==> src/rtl/mem_pkg.sv <==
// Shared definitions for the main-memory block port and its arbiter.
package mem_pkg;

   localparam int ADDR_W  = 10;
   localparam int BLOCK_W = 128;

   localparam logic RW_READ  = 1'b0;
   localparam logic RW_WRITE = 1'b1;

   typedef enum logic [1:0] {
      IDLE   = 2'b00,
      ACCESS = 2'b01,
      DONE   = 2'b10
   } arb_state_t;

   // Round-robin pick between two requesters; a lone request always wins,
   // a tie goes to whoever was not granted last.
   function automatic logic pickWinner(input logic r0, input logic r1, input logic lastGrant);
      logic w;
      if (r0 && r1) begin
         w = ~lastGrant;
      end else begin
         w = r1;
      end
      return w;
   endfunction

endpackage

==> src/rtl/mem_port_arbiter.sv <==
// Two-requester round-robin arbiter in front of the main-memory block port.
// Each transfer holds the port for a fixed MEM_LATENCY-cycle window, then
// pulses the winner's ack for one cycle (read data is valid with the ack).
//
//   state  | meaning
//   IDLE   | port free; requests sampled at every edge
//   ACCESS | latched transfer driven on mem_* for MEM_LATENCY cycles
//   DONE   | winner's ack high for this cycle; requests not sampled
module mem_port_arbiter #(
   parameter int ADDR_W      = mem_pkg::ADDR_W,
   parameter int BLOCK_W     = mem_pkg::BLOCK_W,
   parameter int MEM_LATENCY = 4
) (
   input  logic               clk,
   input  logic               reset,

   input  logic               req0,
   input  logic               rw0,
   input  logic [ADDR_W-1:0]  addr0,
   input  logic [BLOCK_W-1:0] wdata0,
   output logic               ack0,
   output logic [BLOCK_W-1:0] rdata0,

   input  logic               req1,
   input  logic               rw1,
   input  logic [ADDR_W-1:0]  addr1,
   input  logic [BLOCK_W-1:0] wdata1,
   output logic               ack1,
   output logic [BLOCK_W-1:0] rdata1,

   output logic               mem_rw,
   output logic [ADDR_W-1:0]  mem_addr,
   output logic [BLOCK_W-1:0] mem_wdata,
   input  logic [BLOCK_W-1:0] mem_rdata,

   output logic               busy
);
   import mem_pkg::*;

   // Window countdown starts at MEM_LATENCY-1 so ACCESS lasts exactly MEM_LATENCY cycles.
   localparam logic [3:0] CNT_LOAD = 4'(MEM_LATENCY - 1);

   arb_state_t state;
   logic [3:0] cnt;
   logic       lastGrant;
   logic       owner;
   logic       anyReq;
   logic       winner;
   logic       accessEnd;

   assign anyReq    = req0 | req1;
   assign winner    = pickWinner(req0, req1, lastGrant);
   assign accessEnd = (state == ACCESS) && (cnt == 4'd0);

   // Sequencer: state, access-window countdown, round-robin history and busy flag
   always_ff @(posedge clk or posedge reset) begin
      if (reset) begin
         state     <= IDLE;
         cnt       <= 4'd0;
         lastGrant <= 1'b1;
         owner     <= 1'b0;
         busy      <= 1'b0;
      end else begin
         case (state)
            IDLE: begin
               if (anyReq) begin
                  state     <= ACCESS;
                  cnt       <= CNT_LOAD;
                  lastGrant <= winner;
                  owner     <= winner;
                  busy      <= 1'b1;
               end
            end
            ACCESS: begin
               if (cnt != 4'd0) begin
                  cnt <= cnt - 4'd1;
               end else begin
                  state <= DONE;
               end
            end
            DONE: begin
               state <= IDLE;
               busy  <= 1'b0;
            end
            default: begin
               state <= IDLE;
               busy  <= 1'b0;
            end
         endcase
      end
   end

   // Memory port: latch the winner's transfer at grant, release the write strobe when the window closes
   always_ff @(posedge clk or posedge reset) begin
      if (reset) begin
         mem_rw    <= RW_READ;
         mem_addr  <= '0;
         mem_wdata <= '0;
      end else if (state == IDLE) begin
         if (anyReq) begin
            mem_rw    <= winner ? rw1    : rw0;
            mem_addr  <= winner ? addr1  : addr0;
            mem_wdata <= winner ? wdata1 : wdata0;
         end else begin
            mem_rw <= RW_READ;
         end
      end else if (accessEnd) begin
         mem_rw <= RW_READ;
      end
   end

   // Completion: capture the read block for its owner and pulse the owner's ack during DONE
   always_ff @(posedge clk or posedge reset) begin
      if (reset) begin
         ack0   <= 1'b0;
         ack1   <= 1'b0;
         rdata0 <= '0;
         rdata1 <= '0;
      end else begin
         ack0 <= accessEnd & ~owner;
         ack1 <= accessEnd & owner;
         if (accessEnd && (mem_rw == RW_READ)) begin
            if (owner) begin
               rdata1 <= mem_rdata;
            end else begin
               rdata0 <= mem_rdata;
            end
         end
      end
   end

endmodule

==> config.mk <==
export PLATFORM = ihp-sg13g2
export DESIGN_NAME = mem_port_arbiter
export DESIGN_NICKNAME = d
export VERILOG_FILES = /design/src/rtl/mem_pkg.sv /design/src/rtl/mem_port_arbiter.sv
export SDC_FILE = /design/constraint.sdc
export NUM_CORES = 1
export LEC_CHECK = 0
export ABC_CLOCK_PERIOD_IN_PS = 9900
export BUFFER_PORTS_ARGS = -buffer_cell sg13g2_buf_2
export CELL_PAD_IN_SITES_DETAIL_PLACEMENT = 0
export CELL_PAD_IN_SITES_GLOBAL_PLACEMENT = 1
export CORE_MARGIN = 20
export CORE_UTILIZATION = 39
export DETAILED_ROUTE_END_ITERATION = 10
export MAX_ROUTING_LAYER = Metal4
export PLACE_DENSITY = 0.86
export RECOVER_POWER = 25
export SLEW_MARGIN = 20
export SYNTH_ARGS = -nofsm -noshare
export SYNTH_HDL_FRONTEND = slang
export SYNTH_SLANG_ARGS = --single-unit
==> constraint.sdc <==
create_clock -name clk -period 9.9 [get_ports clk]
set_input_delay 0.99 -clock clk [delete_from_list [all_inputs] [get_ports clk]]
set_output_delay 0.99 -clock clk [all_outputs]
set_load 0.05 [all_outputs]
# Word-level counts from Yosys, hierarchy flattened
# Cells that the tools add are included.
# Widths: inputs -> output; s select.
# word_totals
word_cells,53
ff_bits,406
out_inout_bits,398
# classes
reduce_logical,14
n_addsub,1
n_bitwise,7
n_eq_ne,4
n_mux,15
# op_table
op,n
$mux 128,1
$mux 10,1
$reduce_and 2->1,5
$mux 4,2
$pmux 4 s2,1
$mux 1,6
$logic_not 4->1,1
$mux 2,2
$ne 2x2->1 const B,2
$not 1->1,4
$pmux 2 s2,1
$reduce_bool 2->1,2
$reduce_bool 4->1,1
$sub 4x1->4 const B,1
$logic_and 1x1->1,3
$reduce_and 3->1,1
$and 1x1->1,2
$eq 2x1->1 const B,1
$logic_not 2->1,1
$ne 2x1->1 const B,1
$pmux 1 s2,1
$or 1x1->1,1

# Longest topological paths before layout
# Gate-level depths: netlist (run 1).
# logic_depth
ltp_word,5
depth_mapped,8
ltp_nobuf,4

# Worst setup path before layout (run 1)
# OpenSTA, ideal clock, no wires.
# synth_timing
path_type,input -> register
start,in req1
end,reg mem_rw
stages,7
n_path_buf,3
path_slack_ps,8186
t_arrival_ps,1587
required_ps,9773
path_cell_list,nand2_1 > and3_2 > buf_1 > buf_2 > buf_2 > a22oi_1 > o21ai_1
# synth_between
elab_chain_len,5
elab_cells_between_ends,6
classes_between,mux: 4; bitwise: 1; reduce/logical: 1
# synth_rtl
element,line_no,rtl
from (decl),mem_port_arbiter.sv:24,"input logic req1,"
$logic_and 1x1->1,mem_pkg.sv:20,if (r0 && r1) begin
$mux 1,mem_pkg.sv:20,
$mux 1,mem_port_arbiter.sv:101,mem_rw <= winner ? rw1 : rw0;
$mux 1 (*),mem_port_arbiter.sv:100,if (anyReq) begin
$mux 1 (*),mem_port_arbiter.sv:99,end else if (state == IDLE) begin
to (signal assigned),mem_port_arbiter.sv:101,
to (decl),mem_port_arbiter.sv:31,"output logic mem_rw,"
# Every way passes the cells marked *; elsewhere a longest branch is shown, timed or not.
# A chain may end at the register's enable or synchronous reset.

# Worst setup path after layout (run 1)
# layout_timing
start,reg cnt[0]
end,reg rdata1[15]
# layout_between
elab_chain_len,4
# layout_rtl
element,line_no,rtl
from (decl),mem_port_arbiter.sv:44,logic [3:0] cnt;
from (signal assigned),mem_port_arbiter.sv:76,cnt <= cnt - 4'd1;
$logic_not 4->1,mem_port_arbiter.sv:53,assign accessEnd = (state == ACCESS) && (cnt == 4'd0);
$logic_and 1x1->1,mem_port_arbiter.sv:53,
$logic_and 1x1->1,mem_port_arbiter.sv:122,if (accessEnd && (mem_rw == RW_READ)) begin
$reduce_and 2->1 (no line),--,
to (signal assigned),mem_port_arbiter.sv:124,rdata1 <= mem_rdata;
to (decl),mem_port_arbiter.sv:29,"output logic [BLOCK_W-1:0] rdata1,"
# Every way passes these cells.

==> flow_summary.yaml, run 1 <==
status:
  status: "finished, final reports clean"
timing:
  rsz0062_at_grt: "false"
  drv_fanout: 0
  finalSetupViolCount: 0
  min_period_over_period_pct: 24.8
  finalHoldViolCount: 0
  tns_ps: 0
  max_freq_ghz: 0.407
  drv_slew: 0
  min_period_ps: 2460
  max-slew-margin-rel_pct: 85.2
  whs_ps: 276
  skew_ps: 6.19
  worst_pin_slew_ps: 370
placement:
  gp_congestion: 0.784
  dpl.hpwl_um: 73500
  io_buffers: 807
  placed_cell_area_um2: 37000
  placed_cells: 2096
cells_and_area:
  layout.cells.non_filler: 2162
  stdcell_area_um2: 39600
  seq_area_um2: 19900
  syn2layout_area_growth_pct: 32.7
  drive_above_1_share_pct: 37.1
  multi_input_area_um2: 8510
  antenna_cells: 0
  fill_cells: 4019
  final_util_pct: 52.7
  final_nets: 2568
yosys:
  syn_avg_cell_area_um2: 24.9
  syn_area_um2: 29900
  synth_top_area_share_pct: 66.6
  synthCells: 1198
  synth_xor_xnor_area_share_pct: 0
  synth_comb_area_leader: "multiplexers"
  yosysSeqAreaShare_pct: 66.6
  syn_nets: 1608
  synth_area_leaders: "dfrbpq_1 (67%), mux2_1 (16%), nand2_1 (6.8%)"
  synth-warning-count: 1
  synth_cell_types: 27
  synth_top_area_cell: "dfrbpq_1"
  synth.most_common_cell: "dfrbpq_1"
  synth_ff_type: "dfrbpq_1"
  synth_compound_area_share_pct: 5.46
  synth_common_cells: "dfrbpq_1 (406), nand2_1 (278), mux2_1 (257), a22oi_1 (139), buf_1 (28)"
  ys_ff_latch: 406
  yosys.area_share.simple_pct: 7.44
  muxShareOfSynthArea_pct: 15.6
floorplanning:
  tapCellCount: 0
  die_w_um: 317
  start_util_pct: 39.7
  std_cell_rows: 72
  die_area_um2: 100000
  fp.dieH_um: 317
  core-area_um2: 75200
  pin_count: 808
clock_network:
  cts_buffer_depth: 3
  cts_resized: 0
  root_buffer: "buf_8"
  clock_latency_ps: 340
  cts_setup_buffers: 0
  cts_buffers: 60
  cts.reportedPaths.clkPinSlew_ps: 30
  cts_tree: "done"
  ctsHoldBuffers: 0
  htreeDepth: 3
  cts_num_sinks: 406
power_and_ir_drop:
  p_int_mw: 5.16
  netSwitchingFraction_pct: 35.5
  p_seq_share_pct: 45.4
  vdd_drop_max_uv: 5090
  comb_power_share_pct: 37.8
  power_density_nw_per_um2: 202
  p_switching_mw: 2.85
  leakage_nw: 2550
  p_clk_share_pct: 16.8
setup_path:
  crit_fanout: 8
  crit_arrival_ps: 2680
  r2r_slack_ps: 7440
  crit_type: "register to register"
  required_ps: 10120
  start_kind: "register"
  cp-end-kind: "register"
global_routing:
  gr-total-overflow: 0
  first_global_vias: 14000
  grt_pass1_wl_um: 118000
  grt.busiest_layer: "Metal2"
  grt_antenna_before_repair: 0
  grt_max_degree: 9
  use_metal2_pct: 26.1
  grt_usage_pct: 14.6
  metal4_usage_pct: 0.361
  use_metal3_pct: 16.9
flow_run:
  max-cap-violations: 0
route:
  route.metal4.wl_um: 2600
  drtIter0Drc: 704
  vias: 13000
  drt_wl_total_um: 86200
  metal3_length_um: 38400
  dr.pass1.iters: 4
  ant_nets: 0
  drc: 0
  vias_per_cell: 6.02
  metal2_length_um: 45300
  wl_per_cell_um: 39.9
worst_hold_path:
  hold_path.class: "register to register"
==> routing by layer <==
| metal | up-vias | share of wire [%] |
|---|---|---|
| Metal5 | - | 0 |
| Metal4 | 0 | 3.0 |
| Metal3 | 247 | 44 |
| Metal2 | 6313 | 53 |
| Metal1 | 6459 | - |
==> worst max-delay path: stages, from the launching register on <==
cell,delay (ps)
dfrbpq_1,210
or4_1,240
nor2_1,100
nand3_1,350
buf_1,270
buf_1,190
buf_1,200
buf_1,200
buf_1,180
buf_1,200
mux2_1,170
==> final timing paths <==
kind	start	to	cells past startpoint
min in group asynchronous	reset	rdata1[111]$_DFFE_PP0P_	2
setup reg to reg	cnt[0]$_DFFE_PP0P_	rdata1[15]$_DFFE_PP0P_	10
hold reg to reg	mem_wdata[54]$_DFFE_PP0P_	mem_wdata[54]$_DFFE_PP0P_	2
max in group asynchronous	reset	mem_wdata[16]$_DFFE_PP0P_	9
hold / removal	mem_wdata[54]$_DFFE_PP0P_	mem_wdata[54]$_DFFE_PP0P_	2
setup / recovery	cnt[0]$_DFFE_PP0P_	rdata1[15]$_DFFE_PP0P_	10
==> per-stage QoR <==
stage / total power [mW] / setup slack [ps]
finish: 8.02 / 7440
global route: 8.29 / 7160
floorplan: 5.77 / 1870
detailed placement: 6.73 / 7090
global placement: 6.68 / 7130
CTS: 8.08 / 7380
==> cell usage in the layout (no fill, tap or decap) <==
| cell type | count |
|---|---|
| a21o_1 | 2 |
| a21oi_1 | 1 |
| a221oi_1 | 1 |
| a22oi_1 | 139 |
| and2_1 | 1 |
| and3_1 | 1 |
| and3_2 | 1 |
| buf_1 | 245 |
| buf_16 | 56 |
| buf_2 | 736 |
| buf_8 | 9 |
| dfrbpq_1 | 406 |
| inv_1 | 3 |
| inv_2 | 1 |
| mux2_1 | 257 |
| nand2_1 | 279 |
| nand2b_1 | 4 |
| nand3_1 | 2 |
| nor2_1 | 4 |
| nor2b_1 | 1 |
| nor3_1 | 2 |
| nor4_1 | 1 |
| o21ai_1 | 8 |
| or3_1 | 1 |
| or4_1 | 1 |
==> sequential cells by signal (all words and copies together) (netlist names) <==
name / flops
mem_addr: 10
cnt: 4
lastGrant: 1
busy: 1
owner: 1
mem_wdata: 128
rdata1: 128
rdata0: 128
ack0: 1
ack1: 1
mem_rw: 1
state: 2
==> layout make-up <==
| type | instances | share of cell area (%) |
|---|---|---|
| Clock buffer | 65 | 6.95 |
| Clock inverter | 1 | 0.0183 |
| Multi-Input combinational cell | 706 | 21.5 |
| Sequential cell | 406 | 50.2 |
| Inverter | 3 | 0.0412 |
| Timing Repair Buffer | 981 | 21.3 |
==> power groups by stage <==
stage	Clock, mW	Sequential, mW	Combinational [mW]
finish	1.35	3.64	3.03
floorplan	0	4.93	0.843
detailed placement	0	3.65	3.08
global route	1.41	3.70	3.17
CTS	1.36	3.65	3.07
global placement	0	3.64	3.04
==> cell families after synthesis <==
kind of cell    after synthesis
flops                       406
simple gates                298
mux                         257
compound gates              151
buf+inv                      86
Note: power is estimated with default switching activity, not from simulation.
==> run 2: changes to the inputs <==
ABC_AREA = 1   (was default)
ABC_CLOCK_PERIOD_IN_PS = 2300   (was 9900)
CORE_UTILIZATION = 38   (was 39)
clock period = 2.3 ns   (was 9.9 ns; I/O delays follow)
==> run 2 against run 1 <==
  * Critical path depth is 2 lower
  * Final cell count is 35% higher
  * Non-clock buffer count is 107 higher
  * Fmax is 27% higher
  * Power grew to 4.3 times the previous value
  * Utilization is 2.4 points lower
  * Hold slack worse by 150 ps
==> flow_summary.yaml, run 2 <==
global_routing:
  grt_pass1_wl_um: 142000
  grt_antenna_before_repair: 0
  first_global_vias: 17900
  grt_max_degree: 9
  grt_usage_pct: 15.5
  gr-total-overflow: 0
clock_network:
  ctsHoldBuffers: 0
  cts_resized: 0
  cts_buffer_depth: 3
  htreeDepth: 3
  cts.reportedPaths.clkPinSlew_ps: 30
  clock_latency_ps: 290
  root_buffer: "buf_16"
  cts_buffers: 60
  cts_tree: "done"
  cts_setup_buffers: 0
  cts_num_sinks: 406
power_and_ir_drop:
  power_mw: 34.8
  vdd_drop_max_uv: 15800
  p_int_mw: 21.9
  power_density_nw_per_um2: 810
  p_switching_mw: 12.9
  comb_power_share_pct: 37.1
  p_clk_share_pct: 17.9
  netSwitchingFraction_pct: 37.2
  p_seq_share_pct: 45.0
  leakage_nw: 2950
yosys:
  synth_area_leaders: "dfrbpq_1 (60%), nand2_1 (20%), nand3_1 (11%)"
  synth-warning-count: 1
  synth_top_area_share_pct: 60.2
  synth_cell_types: 19
  yosysSeqAreaShare_pct: 60.2
  ys_ff_latch: 406
  synthCells: 1909
  synth.most_common_cell: "nand2_1"
  synth_common_cells: "nand2_1 (923), dfrbpq_1 (406), nand3_1 (397), buf_1 (47), buf_8 (30)"
  syn_nets: 2319
  syn_avg_cell_area_um2: 17.3
  synth_top_area_cell: "dfrbpq_1"
  synth_ff_type: "dfrbpq_1"
  syn_area_um2: 33000
setup_path:
  cp_num_buf_inv: 2
  cp-end-kind: "register"
  r2r-start: "cnt[0]$_DFFE_PP0P_"
  worstPathCellList: "nor2_2, nand3_1, nor2_1, nand3_1, buf_2, buf_1, nand2_1, nand2_1"
  cp-startpoint: "cnt[0]$_DFFE_PP0P_"
  start_kind: "register"
  crit_type: "register to register"
  endpoint: "rdata0[65]$_DFFE_PP0P_"
  crit_fanout: 8
  crit_slowest_cell: "nand3_1"
  r2r_slack_ps: 370
  crit_arrival_ps: 2100
  critPathMaxStageDelay_ps: 570
  critPathTopFamily: "simple AND/OR/NAND/NOR gates"
  required_ps: 2470
  path_depth: 8
  ff2ff_path_depth: 8
  reg2reg_to: "rdata0[65]$_DFFE_PP0P_"
cells_and_area:
  syn2layout_area_growth_pct: 30.2
  stdcell_area_um2: 43000
  mostFrequentLayoutCell: "nand2_1"
  final_nets: 3334
  antenna_cells: 0
  drive_above_1_share_pct: 31.1
  layout.cells.non_filler: 2928
  top_regs: "mem_wdata x128, rdata0 x128, rdata1 x128"
  layout_common_cells: "nand2_1 (923), buf_2 (827), dfrbpq_1 (406)"
floorplanning:
  die_area_um2: 112000
  pin_count: 808
  die_w_um: 335
  std_cell_rows: 77
  tapCellCount: 0
  fp.dieH_um: 335
  start_util_pct: 38.6
  core-area_um2: 85600
route:
  top_layer: "Metal4"
  drc: 0
  metal2_length_um: 48200
  wl_per_cell_um: 34.3
  route.metal4.wl_um: 2980
  vias_per_cell: 5.76
  metal3_length_um: 49400
  dr.pass1.iters: 5
  drtIter0Drc: 903
  ant_nets: 0
  drt_wl_total_um: 101000
  vias: 16900
timing:
  rsz0062_at_grt: "false"
  worst_slack_ps: 368
  worst_pin_slew_ps: 620
  skew_ps: 7.98
  tns_ps: 0
  min_period_over_period_pct: 84.0
  finalSetupViolCount: 0
  min_period_ps: 1930
  max-slew-margin-rel_pct: 75.3
  drv_slew: 0
  drv_fanout: 0
  max_freq_ghz: 0.518
  finalHoldViolCount: 0
flow_run:
  max-cap-violations: 0
placement:
  gp_congestion: 0.835
  dpl.hpwl_um: 84200
  placed_cells: 2862
  placed_cell_area_um2: 40100
  dp_slack_ps: 383
  io_buffers: 807
worst_hold_path:
  hold_path.class: "input pin to register"
  min-delay-start: "mem_rdata[43]"
status:
  status: "finished, final reports clean"
-- run 2: cell count changes in the layout (fill, tap and decap cells not counted), moves of 2 or more --
cell | previous run | this run
nand2_1 | 279 | 923
nand3_1 | 2 | 397
mux2_1 | 257 | 0
a22oi_1 | 139 | 0
buf_2 | 736 | 827
buf_1 | 245 | 257
inv_1 | 3 | 13
nand2_2 | 0 | 10
buf_16 | 56 | 65
buf_8 | 9 | 2
buf_4 | 0 | 2
nand2b_1 | 4 | 2
nor3_2 | 0 | 2
-- run 2: worst min path at each step --
stage,endpoint,depth (start not counted)
2_1_floorplan,cnt[3]$_DFFE_PP0P_,2
3_3_place_gp,cnt[3]$_DFFE_PP0P_,2
3_5_place_dp,cnt[3]$_DFFE_PP0P_,2
4_1_cts,rdata0[43]$_DFFE_PP0P_,3
5_1_grt,rdata1[60]$_DFFE_PP0P_,3
6_report,rdata0[43]$_DFFE_PP0P_,3
-- run 2: worst register-to-register path: stages (launching register included) --
cell and delay [ps]:
dfrbpq_1 210, nor2_2 90, nand3_1 180, nor2_1 200, nand3_1 570, buf_2 280
buf_1 170, nand2_1 70, nand2_1 50
-- run 2: metrics by stage --
stage / hold WS [ps] / utilization (%)
after floorplan: 249 / -
after global placement: 264 / 46.8
after detailed placement: 263 / 46.8
after CTS: 54.5 / 50.3
after global routing: 55.9 / 50.2
final: 123 / 50.2
-- run 2: cell type report --
type / count / area (um2)
clock buffers: 65 / 2950
clock inverters: 1 / 7.26
fillers: 4968 / 42600
inverters: 13 / 70.8
multi-input cells: 1355 / 10700
flip-flops and latches: 406 / 19900
repair buffers: 1088 / 9440
-- run 2: power by group through the flow --
stage	Sequential (mW)	Clock, mW	Combinational (mW)
2_1_floorplan	20.7	0	3.46
3_3_place_gp	15.6	0	12.8
3_5_place_dp	15.7	0	12.9
4_1_cts	15.7	6.27	13.0
5_1_grt	15.9	6.52	13.7
6_report	15.7	6.22	12.9
-- run 2: kinds of logic after synthesis --
kind of cell / count (synthesis) / share of synthesized area (%)
AND/OR/NAND/NOR: 1343 / 31.9
flip-flops: 406 / 60.2
buffers and inverters: 148 / 7.54
AO/OA/AOI/OAI: 12 / 0.362
-- run 2: layer usage --
metal | vias up | track usage (%)
Metal1 | 8507 | -
Metal2 | 8017 | 25.3
Metal3 | 346 | 19.6
Metal4 | 0 | 0.432
Metal5 | - | -
